--- config.mk ---
export PLATFORM = ihp-sg13g2
export DESIGN_NAME = sync_fifo_flags_flat
export DESIGN_NICKNAME = d
export VERILOG_FILES = /design/src/rtl/sync_fifo_pkg.sv /design/src/rtl/sync_fifo_flags_if.sv /design/src/rtl/fifo_ram.sv /design/src/rtl/sync_fifo_flags.sv /design/src/flat_wrapper.sv
export SDC_FILE = /design/constraint.sdc
export NUM_CORES = 1
export LEC_CHECK = 0
export BUFFER_PORTS_ARGS = -buffer_cell sg13g2_buf_2
export CAP_MARGIN = 10
export CELL_PAD_IN_SITES_DETAIL_PLACEMENT = 1
export CELL_PAD_IN_SITES_GLOBAL_PLACEMENT = 1
export CORE_AREA = 17 17 152 155
export DETAILED_ROUTE_END_ITERATION = 10
export DIE_AREA = 0 0 169 172
export PLACE_DENSITY = 0.63
export SLEW_MARGIN = 5
export SYNTH_ARGS = -nofsm -noshare
export SYNTH_HDL_FRONTEND = slang
export SYNTH_SLANG_ARGS = --single-unit
--- constraint.sdc ---
create_clock -name clk -period 1.8 [get_ports clk]
set_clock_uncertainty 0.1 [all_clocks]
set_input_delay 0.36 -clock clk [delete_from_list [all_inputs] [get_ports clk]]
set_output_delay 0.36 -clock clk [all_outputs]
set_load 0.02 [all_outputs]
--- src/rtl/sync_fifo_pkg.sv ---
// Shared sizing and pointer helpers for the flagged synchronous FIFO.
// Pure functions only; no latency or backpressure of their own.
package sync_fifo_pkg;

  function automatic int cnt_width(input int depth);
    return $clog2(depth + 1);
  endfunction

  // Wraps with an explicit compare so non-power-of-two depths work.
  function automatic int unsigned ptr_inc(input int unsigned ptr, input int unsigned depth);
    return (ptr == depth - 1) ? 32'd0 : ptr + 32'd1;
  endfunction

endpackage

--- src/rtl/sync_fifo_flags_if.sv ---
// Producer/consumer bundle for sync_fifo_flags; master drives requests, slave is the FIFO.
// Optional SYNC_FIFO_ERR_FLAGS_EN adds err_clr/overflow/underflow.
interface sync_fifo_flags_if
  import sync_fifo_pkg::*;
#(
  parameter int WIDTH = 8,
  parameter int DEPTH = 8
);
  localparam int CW = cnt_width(DEPTH);

  logic             wr_en;
  logic [WIDTH-1:0] data_in;
  logic             rd_en;
  logic [WIDTH-1:0] data_out;
  logic             full;
  logic             empty;
  logic             almost_full;
  logic             almost_empty;
  logic [CW-1:0]    count;
`ifdef SYNC_FIFO_ERR_FLAGS_EN
  logic             err_clr;
  logic             overflow;
  logic             underflow;

  modport master (
    output wr_en, data_in, rd_en, err_clr,
    input  data_out, full, empty, almost_full, almost_empty, count, overflow, underflow
  );
  modport slave (
    input  wr_en, data_in, rd_en, err_clr,
    output data_out, full, empty, almost_full, almost_empty, count, overflow, underflow
  );
`else
  modport master (
    output wr_en, data_in, rd_en,
    input  data_out, full, empty, almost_full, almost_empty, count
  );
  modport slave (
    input  wr_en, data_in, rd_en,
    output data_out, full, empty, almost_full, almost_empty, count
  );
`endif

endinterface

--- src/rtl/fifo_ram.sv ---
// Simple dual-port storage: synchronous write, registered read (1 cycle), no flow control.
// Only the read register is reset; the array itself is left uninitialised.
module fifo_ram #(
  parameter int WIDTH = 8,
  parameter int DEPTH = 8
) (
  input  logic                     clk,
  input  logic                     rst,
  input  logic                     we_i,
  input  logic [$clog2(DEPTH)-1:0] waddr_i,
  input  logic [WIDTH-1:0]         wdata_i,
  input  logic                     re_i,
  input  logic [$clog2(DEPTH)-1:0] raddr_i,
  output logic [WIDTH-1:0]         rdata_o
);

  logic [WIDTH-1:0] mem_q [DEPTH];
  logic [WIDTH-1:0] rdata_q;

  always_ff @(posedge clk) begin
    if (we_i) begin
      mem_q[waddr_i] <= wdata_i;
    end
  end

  // Same-slot read/write when full returns the old word (NBA ordering).
  always_ff @(posedge clk) begin
    if (rst) begin
      rdata_q <= '0;
    end else if (re_i) begin
      rdata_q <= mem_q[raddr_i];
    end
  end

  assign rdata_o = rdata_q;

endmodule

--- src/rtl/sync_fifo_flags.sv ---
// Single-clock FIFO with count and threshold flags; data_out valid 1 cycle after an accepted read.
// Full drops writes unless a read frees a slot the same edge; SYNC_FIFO_ERR_FLAGS_EN adds sticky error flags.
module sync_fifo_flags
  import sync_fifo_pkg::*;
#(
  parameter int WIDTH         = 8,
  parameter int DEPTH         = 8,
  parameter int AFULL_THRESH  = DEPTH - 2,
  parameter int AEMPTY_THRESH = 1
) (
  input logic              clk,
  input logic              rst,
  sync_fifo_flags_if.slave bus
);

  localparam int CW = cnt_width(DEPTH);
  localparam int PW = $clog2(DEPTH);

  logic [PW-1:0] wr_ptr_q, wr_ptr_d;
  logic [PW-1:0] rd_ptr_q, rd_ptr_d;
  logic [CW-1:0] count_q, count_d;
  logic          full, empty;
  logic          wr_acc, rd_acc;

  assign full   = (count_q == CW'(DEPTH));
  assign empty  = (count_q == '0);
  assign rd_acc = bus.rd_en && !empty;
  assign wr_acc = bus.wr_en && (!full || rd_acc);

  always_comb begin
    wr_ptr_d = wr_ptr_q;
    rd_ptr_d = rd_ptr_q;
    count_d  = count_q;
    if (wr_acc) begin
      wr_ptr_d = PW'(ptr_inc(32'(wr_ptr_q), DEPTH));
    end
    if (rd_acc) begin
      rd_ptr_d = PW'(ptr_inc(32'(rd_ptr_q), DEPTH));
    end
    if (wr_acc && !rd_acc) begin
      count_d = count_q + CW'(1);
    end else if (rd_acc && !wr_acc) begin
      count_d = count_q - CW'(1);
    end
  end

  always_ff @(posedge clk) begin
    if (rst) begin
      wr_ptr_q <= '0;
      rd_ptr_q <= '0;
      count_q  <= '0;
    end else begin
      wr_ptr_q <= wr_ptr_d;
      rd_ptr_q <= rd_ptr_d;
      count_q  <= count_d;
    end
  end

  fifo_ram #(
    .WIDTH (WIDTH),
    .DEPTH (DEPTH)
  ) u_ram (
    .clk     (clk),
    .rst     (rst),
    .we_i    (wr_acc),
    .waddr_i (wr_ptr_q),
    .wdata_i (bus.data_in),
    .re_i    (rd_acc),
    .raddr_i (rd_ptr_q),
    .rdata_o (bus.data_out)
  );

  // Flags come straight from the count register, never from the request inputs.
  assign bus.full         = full;
  assign bus.empty        = empty;
  assign bus.almost_full  = (count_q >= CW'(AFULL_THRESH));
  assign bus.almost_empty = (count_q <= CW'(AEMPTY_THRESH));
  assign bus.count        = count_q;

`ifdef SYNC_FIFO_ERR_FLAGS_EN
  logic ovf_q, unf_q;

  // A new error in the same cycle as err_clr keeps the flag set.
  always_ff @(posedge clk) begin
    if (rst) begin
      ovf_q <= 1'b0;
      unf_q <= 1'b0;
    end else begin
      if (bus.wr_en && full && !bus.rd_en) begin
        ovf_q <= 1'b1;
      end else if (bus.err_clr) begin
        ovf_q <= 1'b0;
      end
      if (bus.rd_en && empty) begin
        unf_q <= 1'b1;
      end else if (bus.err_clr) begin
        unf_q <= 1'b0;
      end
    end
  end

  assign bus.overflow  = ovf_q;
  assign bus.underflow = unf_q;
`endif

endmodule
--- src/flat_wrapper.sv ---
// flat-port wrapper written by rule: the top's interface ports become plain ports
module sync_fifo_flags_flat import sync_fifo_pkg::*;
#(
  parameter int WIDTH         = 8,
  parameter int DEPTH         = 8,
  parameter int AFULL_THRESH  = DEPTH - 2,
  parameter int AEMPTY_THRESH = 1
)
  (clk, rst, bus_wr_en, bus_data_in, bus_rd_en, bus_data_out, bus_full, bus_empty, bus_almost_full, bus_almost_empty, bus_count);
  sync_fifo_flags_if #(.WIDTH(WIDTH), .DEPTH(DEPTH)) bus_i ();
  input logic clk;
  input logic rst;
  input wire logic [$bits(bus_i.wr_en)-1:0] bus_wr_en;
  input wire logic [$bits(bus_i.data_in)-1:0] bus_data_in;
  input wire logic [$bits(bus_i.rd_en)-1:0] bus_rd_en;
  output wire logic [$bits(bus_i.data_out)-1:0] bus_data_out;
  output wire logic [$bits(bus_i.full)-1:0] bus_full;
  output wire logic [$bits(bus_i.empty)-1:0] bus_empty;
  output wire logic [$bits(bus_i.almost_full)-1:0] bus_almost_full;
  output wire logic [$bits(bus_i.almost_empty)-1:0] bus_almost_empty;
  output wire logic [$bits(bus_i.count)-1:0] bus_count;
  assign bus_i.wr_en = bus_wr_en;
  assign bus_i.data_in = bus_data_in;
  assign bus_i.rd_en = bus_rd_en;
  assign bus_data_out = bus_i.data_out;
  assign bus_full = bus_i.full;
  assign bus_empty = bus_i.empty;
  assign bus_almost_full = bus_i.almost_full;
  assign bus_almost_empty = bus_i.almost_empty;
  assign bus_count = bus_i.count;
  sync_fifo_flags #(.WIDTH(WIDTH), .DEPTH(DEPTH), .AFULL_THRESH(AFULL_THRESH), .AEMPTY_THRESH(AEMPTY_THRESH)) u_core (.clk(clk), .rst(rst), .bus(bus_i));
endmodule
Word-level counts from Yosys, hierarchy flattened
Memory sizes are Yosys's and may differ from the RTL's. A register that Yosys moved wholly into a read port is not among the register bits.
Cells that the tools add are included.
W data, S select, Z words.
{"block": "totals", "ff_bits": 10, "ramBits": 64, "out_inout_bits": 16, "wordCells": 30, "mem_count": 1}
{"block": "classes", "addsub": 4, "magnitude_cmp": 2, "eq_ne": 3, "muxes": 6, "n_reduce_logical": 11}
{"memory": "u_core.u_ram.mem_q", "depth": 8, "word_bits": 8, "rd": 1, "rd_ports_with_merged_regs": 1, "write_ports": 1, "line_no": "fifo_ram.sv:17", "rtl": "logic [WIDTH-1:0] mem_q [DEPTH];"}
{"cell": "$mux W4", "count": 2}
{"cell": "$add A3 B1 Y3 const B", "count": 2}
{"cell": "$eq A3 B3 Y1 const B", "count": 2}
{"cell": "$mux W3", "count": 2}
{"cell": "$add A4 B1 Y4 const B", "count": 1}
{"cell": "$eq A4 B4 Y1 const B", "count": 1}
{"cell": "$ge A4 B3 Y1 const B", "count": 1}
{"cell": "$le A4 B1 Y1 const B", "count": 1}
{"cell": "$logic_and A1 B1 Y1", "count": 4}
{"cell": "$logic_not A1 Y1", "count": 4}
{"cell": "$logic_not A4 Y1", "count": 1}
{"cell": "$sub A4 B1 Y4 const B", "count": 1}
{"cell": "$mux W1", "count": 2}
{"cell": "$reduce_bool A2 Y1", "count": 1}
{"cell": "$logic_or A1 B1 Y1", "count": 1}

Depth between registers and ports, before layout
Gate-level depths: netlist of the first run.
{"block": "logic_depth", "ltp_word": 9, "depth_mapped": 7, "depth_no_buf": 4}

Modules after synthesis
Synthesis of the first run repeated with hierarchy kept, for this count alone.
{"block": "hier_totals", "cells_unflattened": 328, "hier_area_um2": 7531.6}
{"mod": "fifo_ram", "n_inst": 1, "cells_each": 254, "area_each_um2": 6335.9}
{"mod": "sync_fifo_flags", "n_inst": 1, "cells_each": 74, "area_each_um2": 1195.7}

Worst setup path after synthesis of the first run
OpenSTA, ideal clock, no wires.
{"block": "synth_timing", "path_type": "flip-flop to flip-flop", "startpoint": "register u_core.count_q[0], in the netlist u_core.bus.count[0]", "endpoint": "memory u_core.u_ram.mem_q[1][0]", "arrival_time_ps": 1197, "required_time_ps": 1578, "setup_slack_ps": 381, "stages_incl_launch_ff": 7, "n_path_buf": 2, "period_less_slack_ps": 1419, "path_cell_list": "dfrbpq_1 > buf_16 > nand2b_2 > nor4_2 > or4_1 > buf_8 > mux2_1"}
{"block": "synth_between", "elab_chain_cells": 7}
{"element": "start: declaration", "line_no": "sync_fifo_flags.sv:21", "rtl": "logic [CW-1:0] count_q, count_d;"}
{"element": "start signal: assignment", "line_no": "sync_fifo_flags.sv:55", "rtl": "count_q <= count_d;"}
{"element": "$logic_not A4 Y1", "line_no": "sync_fifo_flags.sv:26", "rtl": "assign empty = (count_q == '0);"}
{"element": "$logic_not A1 Y1", "line_no": "sync_fifo_flags.sv:27", "rtl": "assign rd_acc = bus.rd_en && !empty;"}
{"element": "$logic_and A1 B1 Y1", "line_no": "sync_fifo_flags.sv:27"}
{"element": "$logic_or A1 B1 Y1 (*)", "line_no": "sync_fifo_flags.sv:28", "rtl": "assign wr_acc = bus.wr_en && (!full || rd_acc);"}
{"element": "$logic_and A1 B1 Y1 (*)", "line_no": "sync_fifo_flags.sv:28"}
{"element": "$mux W1 (*)", "line_no": "fifo_ram.sv:21", "rtl": "if (we_i) begin"}
{"element": "$mux W1 (not written as such) (*)", "line_no": "fifo_ram.sv:22", "rtl": "mem_q[waddr_i] <= wdata_i;"}
{"element": "end: declaration", "line_no": "fifo_ram.sv:17"}
Every way passes the cells marked *; elsewhere a longest branch is shown, timed or not.

Final worst setup path of the first run
{"block": "layout_timing", "startpoint": "register u_core.count_q[2], in the netlist u_core.bus.count[2]", "endpoint": "output port bus_almost_full"}
{"block": "layout_between", "elab_chain_cells": 1}
{"element": "$ge A4 B3 Y1", "line_no": "sync_fifo_flags.sv:76", "rtl": "assign bus.almost_full = (count_q >= CW'(AFULL_THRESH));"}
{"element": "end: declaration", "line_no": "flat_wrapper.sv:19", "rtl": "output wire logic [$bits(bus_i.almost_full)-1:0] bus_almost_full;"}
No other way between the ends.

==> results of run 1 <==
## final timing paths
path | depth (start not counted) | slack, ns | to
hold / removal | 2 | 0.08 | u_core.rd_ptr_q[0]
hold reg to reg | 1 | 0.22 | u_core.u_ram.mem_q[0][1]
setup reg to reg | 4 | 0.31 | u_core.u_ram.mem_q[2][0]
setup / recovery | 5 | 0.24 | bus_almost_full
## logic make-up (layout without fill, tap and decap cells)
kind of cell	Yosys count	after routing
AO/OA/AOI/OAI	38	38
XOR/XNOR	3	3
buffers and inverters	26	85
flip-flops	82	82
multiplexers	81	81
other	1	82
AND/OR/NAND/NOR	56	56
## per-stage QoR
stage / hold slack [ns] / util
floorplan: 0.199 / -
global placement: 0.208 / 0.429
detailed placement: 0.210 / 0.429
CTS: 0.0774 / 0.454
global route: 0.0612 / 0.454
finish: 0.0849 / 0.454
## registers in the layout, indices dropped and copies added, names as in the netlist
| name | cells |
|---|---|
| u_core.bus.count | 4 |
| u_core.u_ram.mem_q | 64 |
| u_core.u_ram.rdata_o | 8 |
| u_core.wr_ptr_q | 3 |
| u_core.rd_ptr_q | 3 |
## layout by cell type (no fill, tap or decap), types with 3 or more instances in the layout
cell	count
dfrbpq_1	82
tiehi	82
mux2_1	64
buf_2	30
a21oi_1	22
inv_1	19
buf_1	19
mux4_1	16
buf_8	16
o21ai_1	14
nor2b_1	8
nand3_1	6
nor2_1	6
nand2b_1	5
nor3_1	4
nand2_1	4
nor4_2	3
## power by group through the flow
stage	sequential [mW]	combinational, mW	clock, mW
5_1_grt	2.87	0.488	1.30
4_1_cts	2.85	0.447	1.22
3_5_place_dp	2.88	0.444	0
2_1_floorplan	2.85	0.356	0
6_report	2.85	0.441	1.19
3_3_place_gp	2.87	0.439	0
## final cells by class
cell class	count	area, um^2	area share
Clock buffer	17	392	0.0472
Clock inverter	14	76.2	0.00917
Inverter	5	27.2	0.00328
Multi-Input combinational cell	178	2790	0.336
Sequential cell	82	4020	0.484
Tie cell	82	595	0.0716
Timing Repair Buffer	49	410	0.0494
## metal layers
layer | global-route usage | share of wire | vias up | routed length (um)
Metal5 | 0 | 0 | - | 0
Metal4 | 0 | 0.0027 | 0 | 32
Metal3 | 0.0885 | 0.42 | 8 | 4940
Metal2 | 0.158 | 0.58 | 1069 | 6750
Metal1 | - | - | 1323 | -
==> impl_summary.txt, run 1 <==
----------------------------------------------------
[Min path]
  Min-delay worst type ... input pin to flop
  HP Start ... rst

[Route]
  Iteration count of the initial detailed-routing pass ... 4
  Remaining antenna violation count ... 0
  Post-route DRC violation count ... 0
  Detailed-route via count ... 2400
  Detail-routed via count per cell ... between 5 and 6
  Total length of routed wires ... ~12 mm
  Wirelength per Cell ... 27.4 um
  Number of DRC violations after detailed-routing iteration 0 ... 78

[Worst setup path]
  Cell with the largest stage delay on the worst path ... dfrbpq_1
  Critical-path maximum fanout ... 8
  Family of cells with the greatest summed delay on the critical path ... buffers and inverters
  CP arrival ... approximately 1.1 ns
  Start-to-end type of the worst setup path ... flop to primary output
  Crit end category ... primary output
  Buffers & Inverters on Critical Path ... 3
  Top cell by count, worst path ... buf_1
  Start point of the critical path ... u_core.bus.count[2]
  Startpoint type of the worst setup path ... flop
  R2R Path Start ... u_core.bus.count[0]
  Worst endpoint required time ... 1.34 ns
  Series of cell instances along the critical path ... buf_1 -> buf_1 -> nand2_1 -> nand2b_1 -> buf_2
  Slowest stage delay, CP ... 0.20 ns

[Clocking]
  Clock latency on the worst-skew pair ... approximately 0.34 ns
  Post CTS Setup Buffer Count ... 0
  Cts bufs inserted ... 17
  Number of sinks driven by the clock tree ... 82
  Maximum level of the CTS H-tree ... 4
  Clock tree from TritonCTS ... built
  Clock-pin slew on the worst setup and hold paths ... 0.04 ns
  Number of buffers added to fix hold violations after cts ... 0
  Root Driver ... buf_4
  Max Buffers Root-to-Sink ... 2
  Post-cts repair resize count ... 0

[Place]
  Post-placement setup slack ... 0.0765 ns
  Count of buffers from port buffering ... 27
  Placed instance count ... 396
  Half-perimeter wire length of the detailed placement result ... ~8.6 mm
  Routability congestion estimate from global placement ... 0.452
  Post-Place Cell Area ... 0.00784 mm^2

[Power]
  Flop pwr share ... 0.636
  Share of total power in combinational logic ... 0.098
  Leakage power ... 635 nW
  Total power divided by cell area ... 539 mW/mm^2
  Sum of internal, switching and leakage power ... 4.48 mW
  Power dissipated by switching net loads ... 0.758 mW
  Int Pwr ... 3.72 mW
  Sw Share ... 0.169
  Clock group share of total power ... 0.266
  Max rail drop VDD ... 3.26 mV

[STA]
  Max_slew headroom ... 0.736
  Setup slack after layout ... 0.239 ns
  Setup repair after global routing missed its margin ... no
  Setup TNS ... 0 ns
  Share of the clock period used by the worst path ... 0.867
  Final max-slew violation count ... 0
  Max frequency ... 0.641 GHz
  Total count of hold-check failures in the final report ... 0
  Measured slew at the worst slew-check pin ... 0.663 ns
  Pins over their fanout limit ... 1
  Minimum clock period after layout ... 1.56 ns
  Count of final setup violators ... 0

[Die]
  Total die area ... 0.0291 mm^2
  Die Span Y ... roughly 170 um
  Num rows ... 36
  Effective utilization at floorplan ... 0.392
  Core Box Area ... 0.0183 mm^2
  Die Span X ... 169 um
  Tap cell count ... 0
  I/O pins ... 28

[Logic synthesis]
  Synthesized-area fraction occupied by xor and xnor cells ... 0.00608
  Most used standard cell by instance count after synthesis ... dfrbpq_1
  Synthesized-area fraction occupied by ao, oa, aoi and oai cells ... 0.0491
  Most area-consuming cells after synthesis ... dfrbpq_1 56%, mux2_1 16%, mux4_1 8.5%, a21oi_1 2.8%, o21ai_1 1.8%
  Most instantiated cells after synthesis ... 82 x dfrbpq_1, 64 x mux2_1, 22 x a21oi_1
  Number of warnings issued by yosys ... 1
  Count of mapped cells out of synthesis ... 287
  Simple-gate area share of the yosys netlist ... 0.0844
  Avg Cell Area, Syn ... 25.0 um^2
  Largest area contributor in the synthesized netlist ... dfrbpq_1
  Area share of the leading cell type in the synthesized netlist ... 0.561
  Fraction of the yosys area taken by sequential cells ... 0.561
  Dominant combinational cell family by area after synthesis ... multiplexers
  Portion of netlist area occupied by mux cells ... 0.250
  Most used flip-flop cell after synthesis ... dfrbpq_1
  Post-Synthesis Cell Area ... 0.00716 mm^2
  Count of cell types in the netlist ... 36
  Synthesized flop and latch total ... 82

[Job]
  Number of max-capacitance violations reported ... 0

[Finish]
  Fraction of layout cells with a size suffix above 1 ... 0.133
  Fillers ... around 1200
  Post-route insts no fill ... 427
  Area grow syn2layout ... 16.0%
  Final standard cell area without fillers ... 0.00831 mm^2
  Antenna cell count ... 0
  Post-layout nets ... around 430

[Global routing]
  First-pass GRT wire length ... 18.7 mm
  Gr ovfl total ... 0
  Initial antenna violation count ... 0
  Pin count of the biggest net entering global routing ... 17
  Global routing usage summed across all routing layers ... 0.0594
  Vias in the first global route ... 2708

[Status]
  Failing checks ... fanout limit
  Result of the run ... complete, but fails checks

----------------------------------------------------
No activity file was read; power rests on OpenSTA's default activity.
==> run 2, diff against run 1 <==
--- a/config.mk
+++ b/config.mk
@@ -9,10 +9,10 @@
 export CAP_MARGIN = 10
 export CELL_PAD_IN_SITES_DETAIL_PLACEMENT = 1
 export CELL_PAD_IN_SITES_GLOBAL_PLACEMENT = 1
-export CORE_AREA = 17 17 152 155
+export CORE_AREA = 17 17 145 148
 export DETAILED_ROUTE_END_ITERATION = 10
-export DIE_AREA = 0 0 169 172
-export PLACE_DENSITY = 0.63
+export DIE_AREA = 0 0 162 165
+export PLACE_DENSITY = 0.7
 export SLEW_MARGIN = 5
 export SYNTH_ARGS = -nofsm -noshare
 export SYNTH_HDL_FRONTEND = slang
==> run 2 against run 1 <==
The flow still finishes with violations (fanout limit). Flip-flop and latch count is the same. Via count grew 1.8%. Sequential power hardly changed. Total power is 0.20% higher. Highest routed layer unchanged.
==> impl_summary.txt, run 2 (same netlist as run 1, synthesis figures left out) <==
----------------------------------------------------
[Status]
  Result of the run ... complete, but fails checks
  Failing checks ... fanout limit

[Die]
  Die Span Y ... 165 um (-4.1%)
  Num rows ... 34 (-5.6%)
  Tap cell count ... 0 (unchanged)
  Total die area ... 0.0267 mm^2 (-8.0%)
  I/O pins ... 28 (unchanged)
  Effective utilization at floorplan ... 0.436 (+0.0449)
  Die Span X ... 162 um (-4.1%)
  Core Box Area ... 0.0164 mm^2 (-10%)

[Job]
  Number of max-capacitance violations reported ... 0 (unchanged)

[Power]
  Total power divided by cell area ... 539 mW/mm^2 (about the same)
  Flop pwr share ... 0.634 (-0.002)
  Int Pwr ... 3.72 mW (about the same)
  Max rail drop VDD ... 4.45 mV (+36%)
  Leakage power ... 515 nW (-19%)
  Clock group share of total power ... 0.266 (about the same)
  Power dissipated by switching net loads ... 0.765 mW (+0.87%)
  Sw Share ... 0.170 (+0.00114)
  Share of total power in combinational logic ... 0.100 (+0.002)

[Global routing]
  Initial antenna violation count ... 0 (unchanged)
  First-pass GRT wire length ... 19.2 mm (+2.6%)
  Gr ovfl total ... 0 (unchanged)
  Vias in the first global route ... 2730 (+0.81%)
  Global routing usage summed across all routing layers ... 0.0668 (+0.00747)
  Pin count of the biggest net entering global routing ... 17 (unchanged)

[Clocking]
  Post-cts repair resize count ... 0 (unchanged)
  Post CTS Setup Buffer Count ... 0 (unchanged)
  Number of buffers added to fix hold violations after cts ... 0 (unchanged)
  Maximum level of the CTS H-tree ... 4 (unchanged)
  Number of sinks driven by the clock tree ... 82 (unchanged)
  Clock tree from TritonCTS ... built
  Root Driver ... buf_4
  Cts bufs inserted ... 17 (unchanged)
  Clock-pin slew on the worst setup and hold paths ... 0.03 ns (about the same)
  Max Buffers Root-to-Sink ... 2 (unchanged)
  Clock latency on the worst-skew pair ... 0.34 ns (about the same)

[Worst setup path]
  Worst endpoint required time ... 1.92 ns (+0.58 ns)
  CP arrival ... 1.68 ns (+0.58 ns)
  Crit end category ... flop
  Critical-path maximum fanout ... 8 (unchanged)
  Start-to-end type of the worst setup path ... flop to flop
  Startpoint type of the worst setup path ... flop

[Route]
  Metal3 WL ... 5.59 mm (+13%)
  Total length of routed wires ... 12.2 mm (+3.7%)
  Wirelength per Cell ... 28.5 um (+3.7%)
  Uppermost metal layer occupied by signal nets ... Metal4
  Post-route DRC violation count ... 0 (unchanged)
  Detail-routed via count per cell ... 5.72 (+1.7%)
  Detailed-route via count ... 2442 (+1.8%)
  Remaining antenna violation count ... 0 (unchanged)
  Iteration count of the initial detailed-routing pass ... 4 (unchanged)
  Routed length on Metal4 ... 54 um (+69%)
  Metal2 routed wirelength after detailed routing ... 6.51 mm (-3.5%)
  Number of DRC violations after detailed-routing iteration 0 ... 68 (-13%)

[Place]
  Post-Place Cell Area ... 0.00786 mm^2 (+0.28%)
  Post-placement setup slack ... -0.0139 ns (-0.0904 ns)
  Half-perimeter wire length of the detailed placement result ... 8.63 mm (about the same)
  Routability congestion estimate from global placement ... 0.449 (-0.60%)
  Count of buffers from port buffering ... 27 (unchanged)
  Placed instance count ... 396 (unchanged)

[STA]
  Count of final setup violators ... 0 (unchanged)
  Max frequency ... 0.641 GHz (about the same)
  Final max-slew violation count ... 0 (unchanged)
  Max_slew headroom ... 0.702 (-0.0339)
  Share of the clock period used by the worst path ... 0.867 (about the same)
  Setup repair after global routing missed its margin ... no
  Worst Hold Slack ... 0.0741 ns (-0.0108 ns)
  Pins over their fanout limit ... 1 (unchanged)
  Total count of hold-check failures in the final report ... 0 (unchanged)
  Minimum clock period after layout ... 1.56 ns (-0.000164 ns)
  Measured slew at the worst slew-check pin ... 0.748 ns (+0.0851 ns)
  Setup slack after layout ... 0.239 ns (+0.000164 ns)

[Finish]
  Register name with the most flops ... u_core.u_ram.mem_q
  Fraction of layout cells with a size suffix above 1 ... 0.136 (+0.00234)
  Flip-flop count of the largest register, all copies and words added ... 64 (unchanged)
  Final standard cell area without fillers ... 0.00833 mm^2 (+0.26%)
  Area grow syn2layout ... 16.3%
  Post-route insts no fill ... 427 (unchanged)
  Fillers ... 1026 (-12%)
  Post-layout nets ... 427 (unchanged)
  Post-layout util ... 0.508 (+0.0534)
  Most frequent cells in the layout ... 82 x dfrbpq_1, 82 x tiehi, 64 x mux2_1
  Antenna cell count ... 0 (unchanged)

[Min path]
  Min-delay worst type ... input pin to flop

----------------------------------------------------
[run 2: worst max-delay path: stages, from the launching register on]
cell and delay (ns):
dfrbpq_1 0.19, buf_1 0.15, nor4_2 0.13, nor4_2 0.58, mux2_1 0.28
[run 2: area by class of cell]
cell class	count	area, um^2	area share
flip-flops and latches	82	4020	0.482
multi-input cells	178	2790	0.335
tie cells	82	595	0.0714
repair buffers	49	432	0.0518
clock buffers	17	392	0.0470
clock inverters	14	76.2	0.00915
inverters	5	27.2	0.00327
[run 2: final timing paths]
check                                start                       end  slack [ns]  cells after the start
setup / recovery       u_core.bus.count[2]  u_core.u_ram.mem_q[2][7]        0.24                      4
hold / removal                         rst        u_core.rd_ptr_q[2]        0.07                      2
hold reg to reg   u_core.u_ram.mem_q[6][4]  u_core.u_ram.mem_q[6][4]        0.22                      1
setup reg to reg       u_core.bus.count[2]  u_core.u_ram.mem_q[2][7]        0.24                      4
[run 2: per-stage QoR]
stage / power, mW / TNS, ns
floorplan: 3.21 / 0
global placement: 3.31 / 0
detailed placement: 3.32 / -0.0385
CTS: 4.52 / 0
global route: 4.66 / 0
finish: 4.49 / 0
[run 2: layer usage]
metal | global-route usage | up-vias
Metal1 | - | 1325
Metal2 | 0.165 | 1102
Metal3 | 0.109 | 15
Metal4 | 0 | 0
Metal5 | 0 | -
[run 2: power groups by stage]
stage / clock network (mW) / registers (mW) / logic [mW]
2_1_floorplan: 0 / 2.85 / 0.356
3_3_place_gp: 0 / 2.87 / 0.438
3_5_place_dp: 0 / 2.87 / 0.446
4_1_cts: 1.22 / 2.85 / 0.451
5_1_grt: 1.30 / 2.87 / 0.494
6_report: 1.20 / 2.85 / 0.447
==> run 3, diff against run 2 <==
--- a/config.mk
+++ b/config.mk
@@ -12,7 +12,7 @@
 export CORE_AREA = 17 17 145 148
 export DETAILED_ROUTE_END_ITERATION = 10
 export DIE_AREA = 0 0 162 165
-export PLACE_DENSITY = 0.7
+export PLACE_DENSITY_LB_ADDON = 0.1
 export SLEW_MARGIN = 5
 export SYNTH_ARGS = -nofsm -noshare
 export SYNTH_HDL_FRONTEND = slang
==> constraint.sdc (replaced) <==
create_clock -name clk -period 1.7 [get_ports clk]
set_clock_uncertainty 0.1 [all_clocks]
set_input_delay 0.34 -clock clk [delete_from_list [all_inputs] [get_ports clk]]
set_output_delay 0.34 -clock clk [all_outputs]
set_load 0.02 [all_outputs]
==> run 3 against run 2 <==
The run still ends with fanout limit unresolved. Utilization rose by 0.29 points. Die area is the same. Sequential power increased by 6%. Combinational power rose by 3%. Via count stayed put. Total power increased by 5.4%. Critical path depth shrank 1. Register-to-register slack got worse by 0.03 ns. Flip-flop and latch count unchanged. Global-route usage is essentially flat. Design area increased by 0.57%.
==> impl_summary.txt, run 3 (same netlist as run 1, synthesis figures left out) <==
----------------------------------------------------
[Finish]
  Fillers ... 1034 (+0.78%)
  Flip-flop count of the largest register, all copies and words added ... 64 (unchanged)
  Post-layout util ... 0.511 (+0.00287)
  Antenna cell count ... 0 (unchanged)
  Register name with the most flops ... u_core.u_ram.mem_q
  Area grow syn2layout ... 17.0%
  Post-route insts no fill ... 432 (+1.2%)
  Final standard cell area without fillers ... 0.00838 mm^2 (+0.57%)
  Most frequent cells in the layout ... 82 x dfrbpq_1, 82 x tiehi, 64 x mux2_1
  Post-layout nets ... 432 (+1.2%)
  Fraction of layout cells with a size suffix above 1 ... 0.148 (+0.0123)

[STA]
  Minimum clock period after layout ... about 1.5 ns
  Max_slew headroom ... 0.844 (+0.142)
  Worst Hold Slack ... 0.0645 ns (-0.00960 ns)
  Measured slew at the worst slew-check pin ... 0.391 ns (-0.356 ns)
  Max frequency ... between 0.6 and 0.7 GHz
  Total count of hold-check failures in the final report ... 0 (unchanged)
  Setup TNS ... 0 ns (unchanged)
  Share of the clock period used by the worst path ... 0.896
  Count of final setup violators ... 0 (unchanged)
  Pins over their fanout limit ... 1 (unchanged)
  Final max-slew violation count ... 0 (unchanged)
  Setup repair after global routing missed its margin ... no

[Power]
  Sw Share ... 0.167 (-0.00364)
  Total power divided by cell area ... 565 mW/mm^2 (+4.8%)
  Power dissipated by switching net loads ... 0.789 mW (+3.2%)
  Leakage power ... 511 nW (-0.66%)
  Max rail drop VDD ... 6.44 mV (+45%)
  Share of total power in combinational logic ... 0.097 (-0.003)
  Int Pwr ... 3.94 mW (+5.9%)
  Flop pwr share ... 0.639 (+0.005)
  Clock group share of total power ... 0.264 (-0.002)

[Route]
  Post-route DRC violation count ... 0 (unchanged)
  Wirelength per Cell ... 28.2 um (-1.0%)
  Iteration count of the initial detailed-routing pass ... 4 (unchanged)
  Remaining antenna violation count ... 0 (unchanged)
  Number of DRC violations after detailed-routing iteration 0 ... 72 (+5.9%)
  Total length of routed wires ... 12.2 mm (+0.13%)
  Detail-routed via count per cell ... 5.65 (-1.2%)
  Detailed-route via count ... 2442 (unchanged)

[Status]
  Result of the run ... complete, but fails checks
  Failing checks ... fanout limit

[Clocking]
  Cts bufs inserted ... 17 (unchanged)
  Clock-pin slew on the worst setup and hold paths ... 0.04 ns (about the same)
  Max Buffers Root-to-Sink ... 2 (unchanged)
  Clock latency on the worst-skew pair ... 0.33 ns (about the same)
  Post CTS Setup Buffer Count ... 0 (unchanged)
  Maximum level of the CTS H-tree ... 4 (unchanged)
  Post-cts repair resize count ... 0 (unchanged)
  Number of buffers added to fix hold violations after cts ... 0 (unchanged)
  Number of sinks driven by the clock tree ... 82 (unchanged)
  Clock tree from TritonCTS ... built
  Root Driver ... buf_4

[Global routing]
  First-pass GRT wire length ... 19.3 mm (+0.34%)
  Metal4 layer usage reported by global route ... 0 (unchanged)
  Initial antenna violation count ... 0 (unchanged)
  Fraction of Metal3 tracks used by global routing ... 0.108 (-0.00144)
  Global routing usage summed across all routing layers ... 0.0665 (-0.000339)
  Vias in the first global route ... 2803 (+2.7%)
  Metal2 track demand over resource ... 0.165 (+0.000350)
  Pin count of the biggest net entering global routing ... 17 (unchanged)
  Highest-utilization routing layer at the global route stage ... Metal2
  Gr ovfl total ... 0 (unchanged)

[Worst setup path]
  Cell with the largest stage delay on the worst path ... dfrbpq_1
  Crit end category ... primary output
  CP arrival ... 1.08 ns (-0.60 ns)
  Buffers & Inverters on Critical Path ... 2 (+1)
  Slowest stage delay, CP ... 0.23 ns (-0.35 ns)
  Family of cells with the greatest summed delay on the critical path ... buffers and inverters
  Critical-path maximum fanout ... 6 (-2)
  Worst endpoint required time ... 1.26 ns (-0.66 ns)
  Series of cell instances along the critical path ... buf_1 -> nor3_1 -> buf_2
  Startpoint type of the worst setup path ... flop
  Start-to-end type of the worst setup path ... flop to primary output

[Place]
  Half-perimeter wire length of the detailed placement result ... 8.76 mm (+1.6%)
  Count of buffers from port buffering ... 27 (unchanged)
  Post-Place Cell Area ... 0.00791 mm^2 (+0.60%)
  Routability congestion estimate from global placement ... 0.453 (+0.89%)
  Placed instance count ... 401 (+1.3%)

[Die]
  I/O pins ... 28 (unchanged)
  Core Box Area ... 0.0164 mm^2 (unchanged)
  Die Span Y ... 165 um (unchanged)
  Num rows ... 34 (unchanged)
  Total die area ... 0.0267 mm^2 (unchanged)
  Tap cell count ... 0 (unchanged)
  Effective utilization at floorplan ... 0.436 (unchanged)
  Die Span X ... 162 um (unchanged)

[Min path]
  Min-delay worst type ... input pin to flop

[Job]
  Number of max-capacitance violations reported ... 0 (unchanged)

----------------------------------------------------
==> run 3: cell types whose count changed in the layout (fill, tap and decap cells not counted) <==
cell	before	now
buf_1	18	17
buf_2	29	35
==> run 3: area by class of cell <==
class                           instances  area, um^2  share of cell area
Clock inverter                         14        76.2             0.00910
Multi-Input combinational cell        178        2790               0.333
Inverter                                5        27.2             0.00325
Timing Repair Buffer                   54         479              0.0572
Sequential cell                        82        4020               0.480
Tie cell                               82         595              0.0710
Clock buffer                           17         392              0.0468
==> run 3: power groups by stage <==
stage                     logic, mW  clock network [mW]  registers, mW
after floorplan               0.377                   0           3.02
after global placement        0.452                   0           3.05
after detailed placement      0.460                   0           3.05
after CTS                     0.464                1.28           3.03
after global routing          0.507                1.37           3.05
final                         0.460                1.25           3.02
==> run 3: routing by layer <==
metal,vias up,routed length (um)
Metal3,12,5540
Metal1,1327,-
Metal2,1103,6570
Metal4,0,69
Metal5,-,0
==> run 3: path summary, 6_finish.rpt <==
path / start / end / slack, ns / cells after the start
setup / recovery: u_core.bus.count[1] / bus_almost_empty / 0.18 / 3
hold / removal: rst / u_core.bus.count[2] / 0.06 / 2
setup reg to reg: u_core.bus.count[3] / u_core.u_ram.mem_q[3][2] / 0.21 / 5
hold reg to reg: u_core.u_ram.mem_q[3][5] / u_core.u_ram.mem_q[3][5] / 0.22 / 1
==> run 3: stage by stage <==
step	power (mW)	setup WS, ns
final	4.73	0.177
after global routing	4.92	0.0764
after CTS	4.77	0.156
after detailed placement	3.51	0.144
after global placement	3.50	0.186
after floorplan	3.40	0.281
